==> config.mk <==
export PLATFORM = ihp-sg13g2
export DESIGN_NAME = alu_share_arbiter_flat
export DESIGN_NICKNAME = d
export VERILOG_FILES = /design/src/rtl/alu_share_if.sv /design/src/rtl/alu_share_arbiter.sv /design/src/flat_wrapper.sv
export SDC_FILE = /design/constraint.sdc
export NUM_CORES = 1
export LEC_CHECK = 0
export BUFFER_PORTS_ARGS = -buffer_cell sg13g2_buf_2
export CORE_MARGIN = 30
export CORE_UTILIZATION = 40
export CTS_CLUSTER_DIAMETER = 80
export CTS_CLUSTER_SIZE = 6
export DETAILED_ROUTE_END_ITERATION = 12
export GPL_TIMING_DRIVEN = 0
export HOLD_SLACK_MARGIN = 0.03
export PLACE_DENSITY = 0.67
export SYNTH_ARGS = -nofsm -noshare
export SYNTH_HDL_FRONTEND = slang
export SYNTH_SLANG_ARGS = --single-unit
==> constraint.sdc <==
create_clock -name clk -period 2.7 [get_ports clk]
set_input_delay 0.54 -clock clk [delete_from_list [all_inputs] [get_ports clk]]
set_output_delay 0.54 -clock clk [all_outputs]
set_load 0.05 [all_outputs]
==> src/rtl/alu_share_if.sv <==
// Bundle between the two requesters, the shared ALU and the arbiter.
// slave: arbiter side. master: requesters plus the combinational ALU.
interface alu_share_if;
    logic       req0;
    logic       req1;
    logic       lock0;
    logic       lock1;
    logic [7:0] a0;
    logic [7:0] b0;
    logic [7:0] a1;
    logic [7:0] b1;
    logic [3:0] sel0;
    logic [3:0] sel1;
    logic       ack0;
    logic       ack1;
    logic [7:0] alu_a;
    logic [7:0] alu_b;
    logic [3:0] alu_sel;
    logic [7:0] alu_y;
    logic [3:0] alu_flag;
    logic [7:0] y_out;
    logic [3:0] flag_out;
    logic       valid_out;
    logic       owner;

    modport slave (
        input  req0, req1, lock0, lock1, a0, b0, a1, b1, sel0, sel1, alu_y, alu_flag,
        output ack0, ack1, alu_a, alu_b, alu_sel, y_out, flag_out, valid_out, owner
    );

    modport master (
        output req0, req1, lock0, lock1, a0, b0, a1, b1, sel0, sel1, alu_y, alu_flag,
        input  ack0, ack1, alu_a, alu_b, alu_sel, y_out, flag_out, valid_out, owner
    );
endinterface

==> src/rtl/alu_share_arbiter.sv <==
// Round-robin arbiter with bounded lock that shares one 8-bit ALU between the
// execute path (port 0) and the address/branch-compare path (port 1).
// Grant in cycle N, ALU operands registered at N+1, result captured at N+2.
module alu_share_arbiter #(
    parameter int unsigned LOCK_MAX = 4
) (
    input logic       clk,
    input logic       rst,
    alu_share_if.slave bus
);
    localparam logic [3:0] CntMax = 4'(LOCK_MAX);

    logic       ptr_q, ptr_d;
    logic       last_owner_q, last_owner_d;
    logic       lock_hold_q, lock_hold_d;
    logic [3:0] cnt_q, cnt_d;

    logic       gnt_valid;
    logic       gnt_id;

    logic       s1_valid_q, s1_owner_q;
    logic [7:0] alu_a_q, alu_b_q;
    logic [3:0] alu_sel_q;

    logic [7:0] y_q;
    logic [3:0] flag_q;
    logic       valid_q, owner_q;

    // Grant decision; acks are forced low while rst is high.
    always_comb begin
        gnt_valid = 1'b0;
        gnt_id    = 1'b0;
        if (!rst) begin
            unique case ({bus.req1, bus.req0})
                2'b01: begin
                    gnt_valid = 1'b1;
                    gnt_id    = 1'b0;
                end
                2'b10: begin
                    gnt_valid = 1'b1;
                    gnt_id    = 1'b1;
                end
                2'b11: begin
                    gnt_valid = 1'b1;
                    // Once the lock budget is spent ptr points at the waiting port.
                    if (lock_hold_q && (cnt_q < CntMax)) begin
                        gnt_id = last_owner_q;
                    end else begin
                        gnt_id = ptr_q;
                    end
                end
                default: begin
                    gnt_valid = 1'b0;
                end
            endcase
        end
    end

    // Arbitration state next-state.
    always_comb begin
        ptr_d        = ptr_q;
        last_owner_d = last_owner_q;
        lock_hold_d  = lock_hold_q;
        cnt_d        = cnt_q;
        if (gnt_valid) begin
            ptr_d        = ~gnt_id;
            last_owner_d = gnt_id;
            lock_hold_d  = gnt_id ? bus.lock1 : bus.lock0;
            // cnt is nonzero exactly when the previous cycle produced a grant.
            if ((gnt_id == last_owner_q) && (cnt_q != 4'd0)) begin
                cnt_d = (cnt_q >= CntMax) ? CntMax : cnt_q + 4'd1;
            end else begin
                cnt_d = 4'd1;
            end
        end else if (!bus.req0 && !bus.req1) begin
            cnt_d       = 4'd0;
            lock_hold_d = 1'b0;
        end
    end

    // Arbitration state registers.
    always_ff @(posedge clk) begin
        if (rst) begin
            ptr_q        <= 1'b0;
            last_owner_q <= 1'b0;
            lock_hold_q  <= 1'b0;
            cnt_q        <= 4'd0;
        end else begin
            ptr_q        <= ptr_d;
            last_owner_q <= last_owner_d;
            lock_hold_q  <= lock_hold_d;
            cnt_q        <= cnt_d;
        end
    end

    // Issue stage: register the granted port's operands into the ALU.
    always_ff @(posedge clk) begin
        if (rst) begin
            s1_valid_q <= 1'b0;
            s1_owner_q <= 1'b0;
            alu_a_q    <= 8'd0;
            alu_b_q    <= 8'd0;
            alu_sel_q  <= 4'd0;
        end else begin
            s1_valid_q <= gnt_valid;
            if (gnt_valid) begin
                s1_owner_q <= gnt_id;
                alu_a_q    <= gnt_id ? bus.a1 : bus.a0;
                alu_b_q    <= gnt_id ? bus.b1 : bus.b0;
                alu_sel_q  <= gnt_id ? bus.sel1 : bus.sel0;
            end
        end
    end

    // Capture stage: latch ALU result and flags one cycle after issue.
    always_ff @(posedge clk) begin
        if (rst) begin
            y_q     <= 8'd0;
            flag_q  <= 4'd0;
            valid_q <= 1'b0;
            owner_q <= 1'b0;
        end else begin
            valid_q <= s1_valid_q;
            if (s1_valid_q) begin
                y_q     <= bus.alu_y;
                flag_q  <= bus.alu_flag;
                owner_q <= s1_owner_q;
            end
        end
    end

    assign bus.ack0      = gnt_valid & ~gnt_id;
    assign bus.ack1      = gnt_valid & gnt_id;
    assign bus.alu_a     = alu_a_q;
    assign bus.alu_b     = alu_b_q;
    assign bus.alu_sel   = alu_sel_q;
    assign bus.y_out     = y_q;
    assign bus.flag_out  = flag_q;
    assign bus.valid_out = valid_q;
    assign bus.owner     = owner_q;
endmodule

==> src/flat_wrapper.sv <==
// flat-port wrapper written by rule: the top's interface ports become plain ports
module alu_share_arbiter_flat 
#(
    parameter int unsigned LOCK_MAX = 4
)
  (clk, rst, bus_req0, bus_req1, bus_lock0, bus_lock1, bus_a0, bus_b0, bus_a1, bus_b1, bus_sel0, bus_sel1, bus_alu_y, bus_alu_flag, bus_ack0, bus_ack1, bus_alu_a, bus_alu_b, bus_alu_sel, bus_y_out, bus_flag_out, bus_valid_out, bus_owner);
  alu_share_if bus_i ();
  input logic clk;
  input logic rst;
  input wire logic [$bits(bus_i.req0)-1:0] bus_req0;
  input wire logic [$bits(bus_i.req1)-1:0] bus_req1;
  input wire logic [$bits(bus_i.lock0)-1:0] bus_lock0;
  input wire logic [$bits(bus_i.lock1)-1:0] bus_lock1;
  input wire logic [$bits(bus_i.a0)-1:0] bus_a0;
  input wire logic [$bits(bus_i.b0)-1:0] bus_b0;
  input wire logic [$bits(bus_i.a1)-1:0] bus_a1;
  input wire logic [$bits(bus_i.b1)-1:0] bus_b1;
  input wire logic [$bits(bus_i.sel0)-1:0] bus_sel0;
  input wire logic [$bits(bus_i.sel1)-1:0] bus_sel1;
  input wire logic [$bits(bus_i.alu_y)-1:0] bus_alu_y;
  input wire logic [$bits(bus_i.alu_flag)-1:0] bus_alu_flag;
  output wire logic [$bits(bus_i.ack0)-1:0] bus_ack0;
  output wire logic [$bits(bus_i.ack1)-1:0] bus_ack1;
  output wire logic [$bits(bus_i.alu_a)-1:0] bus_alu_a;
  output wire logic [$bits(bus_i.alu_b)-1:0] bus_alu_b;
  output wire logic [$bits(bus_i.alu_sel)-1:0] bus_alu_sel;
  output wire logic [$bits(bus_i.y_out)-1:0] bus_y_out;
  output wire logic [$bits(bus_i.flag_out)-1:0] bus_flag_out;
  output wire logic [$bits(bus_i.valid_out)-1:0] bus_valid_out;
  output wire logic [$bits(bus_i.owner)-1:0] bus_owner;
  assign bus_i.req0 = bus_req0;
  assign bus_i.req1 = bus_req1;
  assign bus_i.lock0 = bus_lock0;
  assign bus_i.lock1 = bus_lock1;
  assign bus_i.a0 = bus_a0;
  assign bus_i.b0 = bus_b0;
  assign bus_i.a1 = bus_a1;
  assign bus_i.b1 = bus_b1;
  assign bus_i.sel0 = bus_sel0;
  assign bus_i.sel1 = bus_sel1;
  assign bus_i.alu_y = bus_alu_y;
  assign bus_i.alu_flag = bus_alu_flag;
  assign bus_ack0 = bus_i.ack0;
  assign bus_ack1 = bus_i.ack1;
  assign bus_alu_a = bus_i.alu_a;
  assign bus_alu_b = bus_i.alu_b;
  assign bus_alu_sel = bus_i.alu_sel;
  assign bus_y_out = bus_i.y_out;
  assign bus_flag_out = bus_i.flag_out;
  assign bus_valid_out = bus_i.valid_out;
  assign bus_owner = bus_i.owner;
  alu_share_arbiter #(.LOCK_MAX(LOCK_MAX)) u_core (.clk(clk), .rst(rst), .bus(bus_i));
endmodule
==> run metrics, run 1 <==
Congestion Overflow GR=0; Filler Cells Inserted=607; Setup crit start kind=primary input; crit path max fanout=7; status=completed; Final Setup Violations=0; Synth Register Bits=41; Setup WS post-layout=0.883 ns; WL final=10600 um; Tap Cells=0; Cell Area, Synth=4130 um2; Clock Path Buffers=2; Comb pwr share=0.190; die area=26100 um2; Peak VDD IR=0.00168 V; RSZ-0062 raised after global routing=no; vias=2087; worst-case clock skew=0.00420 ns; Synth area leaders=dfrbpq_1, nand3_1, nand2_1, nor3_1, buf_8; vias in the first global route=2220; Synth top area share=0.486; WP data required=2.16 ns; hold_sp=u_core.bus.alu_sel[2]$_SDFFE_PP0P_; Final Max Slew Viols=0; type of the worst setup path=in2out; Yosys warnings=1; CP arrival=1.28 ns; Netlist cell types=28; Hold Path Depth=2; TritonCTS clock tree=built; DP Worst Slack=0.891 ns; Hold Crit Class=reg2reg; Clock Pin Slew Worst Setup and Hold Paths=0.04 ns; Avg Inst Size Synth=15.9 um2; Flop pwr share=0.619; Slew HR=0.920; Total Routing Usage GR=0.0547; reg2reg end=u_core.bus.alu_a[5]$_SDFFE_PP0P_; First DRT Iteration DRCs=89; CP Cell Sequence=buf_2, nor2b_1, mux2_1, buf_8, nor2_1, nor2_1, buf_2; # port buffers=92; # DRC=0; Area Growth Syn to Fin=34.7%; ANT nets after route=0; routability cong.=0.550; Setup Total Neg Slack=0 ns; simple-gate share of the synthesized area=0.260; Switching Fraction=0.221; Die Y=162 um; largest net degree at the start of global routing=9; Worst Path Buf+Inv=3; Worst Reg2Reg Path Length in Cells=7; largest family of logic cells by synthesized area=simple AND/OR/NAND/NOR gates; CTS root buffer=buf_4; post-CTS resize count=0; Final Cycle Share=0.673; Core Rows=26; clock network power share=0.191; flop-to-flop setup slack=1.51 ns; RR Startpoint=u_core.cnt_q[2]$_SDFFE_PP0P_; Fmax=550 MHz; Routed wire per std cell=24.8 um; mux share of post-synthesis cell area=0.00923; clock sink count=41; Post-layout nets=480; Tightest Pin Transition=0.200 ns; H-tree depth=3; Final min period=1.82 ns; Compound-Gate Fraction of Synth Area=0.109; later-pin clock latency in the skew report=0.23 ns; Power per Cell Area=257 nW/um2; CP peak stage delay=0.15 ns; xor and xnor fraction of the mapped netlist area=0.00352; Final Hold Viols=0; max-fanout violation count=0; core area=9950 um2; # hold bufs at CTS=0; CTS buffer count=9; max cap viols=0; register area share after synthesis=0.486; largest delay contributor family on the critical path=buffers and inverters; share of cells above drive strength 1=0.290; antenna violations before repair=0; Sw Pwr=316 uW; Int Pwr=1.11 mW; Setup Buffers After CTS=0; DR vias/cell=4.89; CP max-delay cell=buf_2; hold endpoint=u_core.bus.alu_sel[2]$_SDFFE_PP0P_; drt first pass iters=4; leading area contributor after synthesis=dfrbpq_1; Lkg Pwr=296 nW; hold_ws=0.300 ns; HPWL Detailed=8950 um; Crit. End Element=primary output; die width=162 um; Post-Syn Instances=260; Initial Utilization=0.415; first-pass GRT wire length=15300 um; antenna diode count=0; # IOs=94
metrics by stage:
step / std cells / util / cell area [um2] / power (mW)
2_1_floorplan: 300 / - / 4420 / 1.07
3_3_place_gp: 392 / 0.528 / 5250 / 1.16
3_5_place_dp: 411 / 0.542 / 5390 / 1.17
4_1_cts: 427 / 0.559 / 5560 / 1.45
5_1_grt: 427 / 0.559 / 5560 / 1.49
6_report: 427 / 0.559 / 5560 / 1.43
cell usage after synthesis:
cell type and instances:
a21o_1 1, a21oi_1 20, a21oi_2 1, a22oi_1 3
and2_1 3, buf_1 6, buf_16 2, buf_2 3
buf_4 3, buf_8 9, dfrbpq_1 41, inv_1 22
mux2_1 1, mux2_2 1, nand2_1 31, nand2b_1 16
nand3_1 35, nor2_1 3, nor2b_1 3, nor2b_2 2
nor3_1 24, nor3_2 1, nor4_1 1, nor4_2 1
o21ai_1 23, or2_1 2, tiehi 1, xor2_1 1
worst min-delay path: cells and delay by family, from the launching register on:
| family | cells | cell delay [ns] |
|---|---|---|
| flops | 1 | 0.18 |
| simple gates | 2 | 0.08 |
state kept, by name, indices dropped and copies added (netlist names), 3 cells and up:
name and cells:
u_core.cnt_q 3, u_core.bus.alu_a 8, u_core.bus.alu_sel 4, u_core.bus.y_out 8, u_core.bus.flag_out 4, u_core.bus.alu_b 8
cell usage in the layout (no fill, tap or decap), types with 9 or more instances in the layout:
master / instances
buf_4: 12
nor3_1: 24
dfrbpq_1: 41
nand2b_1: 16
nand3_1: 35
inv_1: 29
buf_1: 25
buf_2: 95
nand2_1: 31
o21ai_1: 23
tiehi: 41
a21oi_1: 20
buf_8: 9
cell families (layout without fill, tap and decap cells):
family	Yosys count	count (layout)
buf+inv	45	172
mux	2	2
other cells	1	41
compound gates	48	48
xor+xnor	1	1
simple gates	122	122
flops	41	41
final cells by class:
class / count / area [um2] / share of cell area
clock inverters: 7 / 38.1 / 0.00685
inverters: 22 / 120 / 0.0215
multi-input cells: 173 / 1580 / 0.284
repair buffers: 111 / 973 / 0.175
clock buffers: 9 / 131 / 0.0235
tie cells: 41 / 298 / 0.0535
plain buffers: 23 / 417 / 0.0750
flip-flops and latches: 41 / 2010 / 0.361
power by group through the flow:
| stage | registers [mW] | clock network (mW) | logic (mW) |
|---|---|---|---|
| detailed placement | 0.896 | 0 | 0.274 |
| global placement | 0.895 | 0 | 0.263 |
| global route | 0.888 | 0.309 | 0.293 |
| CTS | 0.886 | 0.287 | 0.274 |
| floorplan | 0.955 | 0 | 0.119 |
| finish | 0.886 | 0.273 | 0.272 |
how the worst max path moves through the flow:
stage,slack [ns],cells after the start,start,end
2_1_floorplan,0.63,5,bus_req0,bus_ack0
3_3_place_gp,0.90,7,bus_req0,bus_ack0
3_5_place_dp,0.89,7,bus_req0,bus_ack0
4_1_cts,0.89,7,bus_req0,bus_ack0
5_1_grt,0.84,7,bus_req0,bus_ack0
6_report,0.88,7,bus_req0,bus_ack0
layer usage:
metal	share of wire	global-route usage	routed length (um)
Metal2	0.55	0.136	5860
Metal3	0.44	0.0882	4660
Metal4	0.0084	0	89
Metal5	0	0	0
Power figures use the tool's default switching activity.
==> run 2, diff against run 1 <==
--- a/config.mk
+++ b/config.mk
@@ -5,6 +5,7 @@
 export SDC_FILE = /design/constraint.sdc
 export NUM_CORES = 1
 export LEC_CHECK = 0
+export ABC_AREA = 1
 export BUFFER_PORTS_ARGS = -buffer_cell sg13g2_buf_2
 export CORE_MARGIN = 30
 export CORE_UTILIZATION = 40
@@ -13,7 +14,7 @@
 export DETAILED_ROUTE_END_ITERATION = 12
 export GPL_TIMING_DRIVEN = 0
 export HOLD_SLACK_MARGIN = 0.03
-export PLACE_DENSITY = 0.67
+export PLACE_DENSITY = 0.68
 export SYNTH_ARGS = -nofsm -noshare
 export SYNTH_HDL_FRONTEND = slang
 export SYNTH_SLANG_ARGS = --single-unit
==> constraint.sdc (replaced) <==
create_clock -name clk -period 1.8 [get_ports clk]
set_input_delay 0.36 -clock clk [delete_from_list [all_inputs] [get_ports clk]]
set_output_delay 0.36 -clock clk [all_outputs]
set_load 0.05 [all_outputs]
==> run metrics, run 2 <==
die area=24600 um2 (-5.6%); Lkg Pwr=267 nW (-9.9%); Peak VDD IR=0.00526 V (+210%); status=completed; # DRC=0 (unchanged); Hold Crit Class=reg2reg; Tightest Pin Transition=0.238 ns (+0.0382 ns); leading area contributor after synthesis=dfrbpq_1; commonest cells after routing, fill and taps aside=buf_2, nand2_1, dfrbpq_1, tiehi, inv_1; antenna violations before repair=0 (unchanged); Post-layout nets=452 (-5.8%); routability cong.=0.524 (-4.8%); First DRT Iteration DRCs=97 (+9.0%); Routed wire per std cell=24.8 um (about the same); die width=157 um (-2.9%); Fmax=596 MHz; Total Routing Usage GR=0.0555 (+0.000871); Hold Path Depth=2 (unchanged); Setup WS post-layout=0.123 ns (-0.760 ns); Final min period=1.68 ns; Setup Total Neg Slack=0 ns (unchanged); hold_ws=0.294 ns (-0.00645 ns); Switching Fraction=0.215 (-0.00663); Netlist cell types=20 (-29%); register area share after synthesis=0.534 (+0.0474); Post-Syn Instances=235 (-9.6%); RSZ-0062 raised after global routing=no; # IOs=94 (unchanged); Crit. End Element=primary output; ANT nets after route=0 (unchanged); Congestion Overflow GR=0 (unchanged); first-pass GRT wire length=14500 um (-5.6%); Final Hold Viols=0 (unchanged); DR vias/cell=4.67 (-4.5%); Flop pwr share=0.637 (+0.018); Final Max Slew Viols=0 (unchanged); Avg Inst Size Synth=16.0 um2 (+0.82%); Sw Pwr=446 uW (+41%); Final Cycle Share=0.932; vias in the first global route=2045 (-7.9%); drt first pass iters=4 (unchanged); Cell Area, Synth=3760 um2 (-8.9%); Synth area leaders=dfrbpq_1, nand2_1, nand3b_1, nand3_1, nand2b_2; H-tree depth=3 (unchanged); CP arrival=1.32 ns (+0.04 ns); antenna diode count=0 (unchanged); clock sink count=41 (unchanged); CTS root buffer=buf_4; Die Y=157 um (-2.9%); clock network power share=0.196 (+0.005); Slew HR=0.905 (-0.0152); worst-case clock skew=0.00323 ns (-0.000967 ns); core area=9120 um2 (-8.4%); Clock Path Buffers=2 (unchanged); Initial Utilization=0.413 (-0.00214); synth cell count leaders=nand2_1, dfrbpq_1, inv_1; # port buffers=93 (+1.1%); Comb pwr share=0.167 (-0.023); Clock Pin Slew Worst Setup and Hold Paths=0.04 ns (about the same); max cap viols=0 (unchanged); DP Worst Slack=-0.0539 ns (-0.945 ns); crit path max fanout=8 (+1); most common cell after layout, fill and taps aside=buf_2; max-fanout violation count=0 (unchanged); later-pin clock latency in the skew report=0.23 ns (about the same); # hold bufs at CTS=0 (unchanged); Final Setup Violations=0 (unchanged); Area Growth Syn to Fin=38.2%; Synth Register Bits=41 (unchanged); largest net degree at the start of global routing=9 (unchanged); WP data required=1.44 ns (-0.72 ns); TritonCTS clock tree=built; vias=1862 (-11%); Yosys warnings=1 (unchanged); Core Rows=25 (-3.8%); Power per Cell Area=400 nW/um2 (+55%); top-count cell post-synth=nand2_1; fin util=0.571 (+0.0119); Int Pwr=1.63 mW (+47%); HPWL Detailed=8290 um (-7.4%); type of the worst setup path=reg2out; WL final=9910 um (-6.6%); top_reg_cell synth=dfrbpq_1; Setup crit start kind=flop; share of cells above drive strength 1=0.323 (+0.0329); CTS buffer count=9 (unchanged); Tap Cells=0 (unchanged); Worst Reg2Reg Path Length in Cells=13 (+6); Synth top area share=0.534 (+0.0474)
-- run 2: cell count changes after synthesis, moves of 12 or more --
cell,previous run,this run
nor3_1,24,3
nand3b_1,0,17
nand2_1,31,45
nand2b_2,0,13
nand2b_1,16,4
nand3_1,35,23
-- run 2: metal layers --
metal   global-route usage  vias to the layer above  wire length, um
Metal1                   -                     1068                -
Metal2               0.148                      782             5770
Metal3              0.0817                       12             4100
Metal4                   0                        0               34
Metal5                   0                        -                0
-- run 2: logic make-up after synthesis --
family                 after synthesis  share of synthesized area
AOI/OAI and AO/OA                   36                     0.0878
buffers and inverters               40                     0.0805
other                                1                    0.00193
and+or+nand+nor                    117                      0.296
DFF                                 41                      0.534
-- run 2: critical path: stages, from the launching register on --
cell and delay (ns):
dfrbpq_1 0.19, inv_4 0.04, nand3_1 0.09, nand3_1 0.08
buf_8 0.08, buf_4 0.11, nand2_2 0.09, buf_8 0.10
buf_2 0.13, inv_1 0.05, buf_4 0.12
-- run 2: power by group through the flow --
stage	logic, mW	clock network [mW]	registers (mW)
CTS	0.350	0.425	1.32
global placement	0.333	0	1.34
floorplan	0.125	0	1.43
finish	0.348	0.407	1.32
global route	0.378	0.461	1.33
detailed placement	0.346	0	1.34
-- run 2: layout make-up --
| class | instances | area (um2) |
|---|---|---|
| timing repair buffer | 108 | 980 |
| buffer | 13 | 151 |
| tie | 41 | 298 |
| fill | 534 | 3920 |
| inverter | 27 | 152 |
| clock buffer | 9 | 131 |
| multi-input combinational | 153 | 1440 |
| clock inverter | 7 | 38.1 |
| sequential | 41 | 2010 |
-- run 2: final timing paths --
check                                          start                            endpoint  slack, ns
hold / removal    u_core.bus.alu_sel[1]$_SDFFE_PP0P_  u_core.bus.alu_sel[1]$_SDFFE_PP0P_       0.29
setup / recovery        u_core.cnt_q[2]$_SDFFE_PP0P_                            bus_ack1       0.12
setup reg to reg        u_core.cnt_q[2]$_SDFFE_PP0P_  u_core.bus.alu_sel[2]$_SDFFE_PP0P_       0.40
hold reg to reg   u_core.bus.alu_sel[1]$_SDFFE_PP0P_  u_core.bus.alu_sel[1]$_SDFFE_PP0P_       0.29
-- run 2: through the flow --
stage / cells / power, mW / area, um2
after floorplan: 275 / 1.55 / 4050
after global placement: 368 / 1.67 / 4900
after detailed placement: 382 / 1.69 / 5000
after CTS: 399 / 2.10 / 5180
after global routing: 399 / 2.17 / 5200
final: 399 / 2.08 / 5200
-- run 2: repair_timing --
item,CTS,global route
pin swaps,1,0
endpoints found under the setup margin,1,2
setup buffers,1,0
resized for setup,2,5
==> run 3, diff against run 2 <==
--- a/config.mk
+++ b/config.mk
@@ -14,7 +14,7 @@
 export DETAILED_ROUTE_END_ITERATION = 12
 export GPL_TIMING_DRIVEN = 0
 export HOLD_SLACK_MARGIN = 0.03
-export PLACE_DENSITY = 0.68
+export PLACE_DENSITY = 0.71
 export SYNTH_ARGS = -nofsm -noshare
 export SYNTH_HDL_FRONTEND = slang
 export SYNTH_SLANG_ARGS = --single-unit
==> constraint.sdc (replaced) <==
create_clock -name clk -period 1.5 [get_ports clk]
set_input_delay 0.15 -clock clk [delete_from_list [all_inputs] [get_ports clk]]
set_output_delay 0.15 -clock clk [all_outputs]
set_load 0.05 [all_outputs]
==> run metrics, run 3 (same netlist as run 2, synthesis figures left out) <==
status=completed; max cap viols=0 (unchanged); First DRT Iteration DRCs=92 (-5.2%); fin util=0.576 (+0.00517); hold_ws=0.0904 ns (-0.204 ns); Core Rows=25 (unchanged); routability cong.=0.527 (+0.59%); Tightest Pin Transition=0.213 ns (-0.0248 ns); Routed wire per std cell=25.1 um (+1.1%); DR vias/cell=4.83 (+3.5%); Initial Utilization=0.413 (unchanged); WP data required=1.35 ns (-0.09 ns); Setup WS post-layout=0.0777 ns (-0.0451 ns); max-fanout violation count=0 (unchanged); Metal4 wire length=80 um (+140%); later-pin clock latency in the skew report=0.23 ns (about the same); commonest cells after routing, fill and taps aside=buf_2, nand2_1, tiehi; antenna diode count=0 (unchanged); Congestion Overflow GR=0 (unchanged); vias=1928 (+3.5%); clock sink count=41 (unchanged); vias in the first global route=2098 (+2.6%); Fmax=703 MHz; ANT nets after route=0 (unchanged); Total Routing Usage GR=0.0561 (+0.000572); antenna violations before repair=0 (unchanged); Final Setup Violations=0 (unchanged); HPWL Detailed=8340 um (+0.62%); design area=5250 um2 (+0.91%); CTS buffer count=9 (unchanged); die area=24600 um2 (unchanged); Crit. End Element=primary output; share of cells above drive strength 1=0.331 (+0.00752); Highest Signal Layer=Metal4; Setup crit start kind=flop; crit path max fanout=8 (unchanged); Final Max Slew Viols=0 (unchanged); RSZ-0062 raised after global routing=no; WL final=10000 um (+1.1%); Metal3 routed WL=3860 um (-6.0%); Post-layout nets=452 (unchanged); Power per Cell Area=478 nW/um2 (+20%); drt first pass iters=4 (unchanged); first-pass GRT wire length=14600 um (+0.85%); DP Worst Slack=-0.0299 ns (+0.0240 ns); core area=9120 um2 (unchanged); type of the worst setup path=reg2out; Area Growth Syn to Fin=39.5%; # IOs=94 (unchanged); worst-case clock skew=0.00477 ns (+0.00154 ns); Final min period=1.42 ns; Peak VDD IR=0.00437 V (-17%); Hold Crit Class=in2reg; # DRC=0 (unchanged); Final Cycle Share=0.948; Metal2 WL=6070 um (+5.3%); Post-Place Cell Area=5000 um2 (unchanged); die width=157 um (unchanged); Clock Path Buffers=2 (unchanged); Setup Total Neg Slack=0 ns (unchanged); H-tree depth=3 (unchanged); Final Hold Viols=0 (unchanged); CP arrival=1.27 ns (-0.05 ns); Clock Pin Slew Worst Setup and Hold Paths=0.05 ns (about the same); largest net degree at the start of global routing=9 (unchanged); TritonCTS clock tree=built; Slew HR=0.915 (+0.00988); CTS root buffer=buf_4; # port buffers=93 (unchanged); Tap Cells=0 (unchanged); most common cell after layout, fill and taps aside=buf_2; Die Y=157 um (unchanged); Lkg Pwr=269 nW (+0.51%)
run 3: final timing paths:
| kind | startpoint | endpoint | slack [ns] | depth (start not counted) |
|---|---|---|---|---|
| worst min-delay path | bus_alu_flag[2] | u_core.bus.flag_out[2]$_SDFFE_PP0P_ | 0.09 | 3 |
| worst max register to register | u_core.cnt_q[2]$_SDFFE_PP0P_ | u_core.bus.alu_a[2]$_SDFFE_PP0P_ | 0.18 | 12 |
| worst min register to register | u_core.bus.alu_sel[1]$_SDFFE_PP0P_ | u_core.bus.alu_sel[1]$_SDFFE_PP0P_ | 0.30 | 2 |
| worst max-delay path | u_core.cnt_q[2]$_SDFFE_PP0P_ | bus_ack1 | 0.08 | 10 |
run 3: metrics by stage:
stage | instances | total power, mW
floorplan | 275 | 1.86
global placement | 368 | 2.00
detailed placement | 382 | 2.02
CTS | 399 | 2.53
global route | 399 | 2.62
finish | 399 | 2.51
run 3: worst max-delay path, cell delays in order (launching register included):
cell and delay [ns]:
dfrbpq_2 0.20, inv_4 0.04, nand3_1 0.09, nand3_1 0.08, buf_8 0.08, buf_4 0.11
nand2_2 0.10, buf_8 0.11, buf_8 0.08, inv_1 0.05, buf_8 0.09
run 3: what timing repair did:
action | 4_1_cts | 5_1_grt
pin swaps | 1 | 1
setup endpoints to repair | 8 | 7
resized for setup | 7 | 8
hold buffers | 0 | 0
setup buffers | 1 | 0
gates cloned | 0 | 0
hold endpoints to repair | 0 | 0
run 3: cell type report:
class / instances / area (um2)
fill: 521 / 3870
buffer: 13 / 151
sequential: 41 / 2010
inverter: 27 / 154
clock inverter: 7 / 38.1
clock buffer: 9 / 131
timing repair buffer: 108 / 1020
tie: 41 / 298
multi-input combinational: 153 / 1440
run 3: report_power, final:
part,internal [mW],switching (mW)
clock network,0.234,0.258
registers,1.57,0.0236
logic,0.165,0.261
run 3: metal layers:
layer / track usage / vias to the layer above
Metal3: 0.0774 / 23
Metal5: 0 / -
Metal1: - / 1074
Metal4: 0 / 0
Metal2: 0.156 / 831
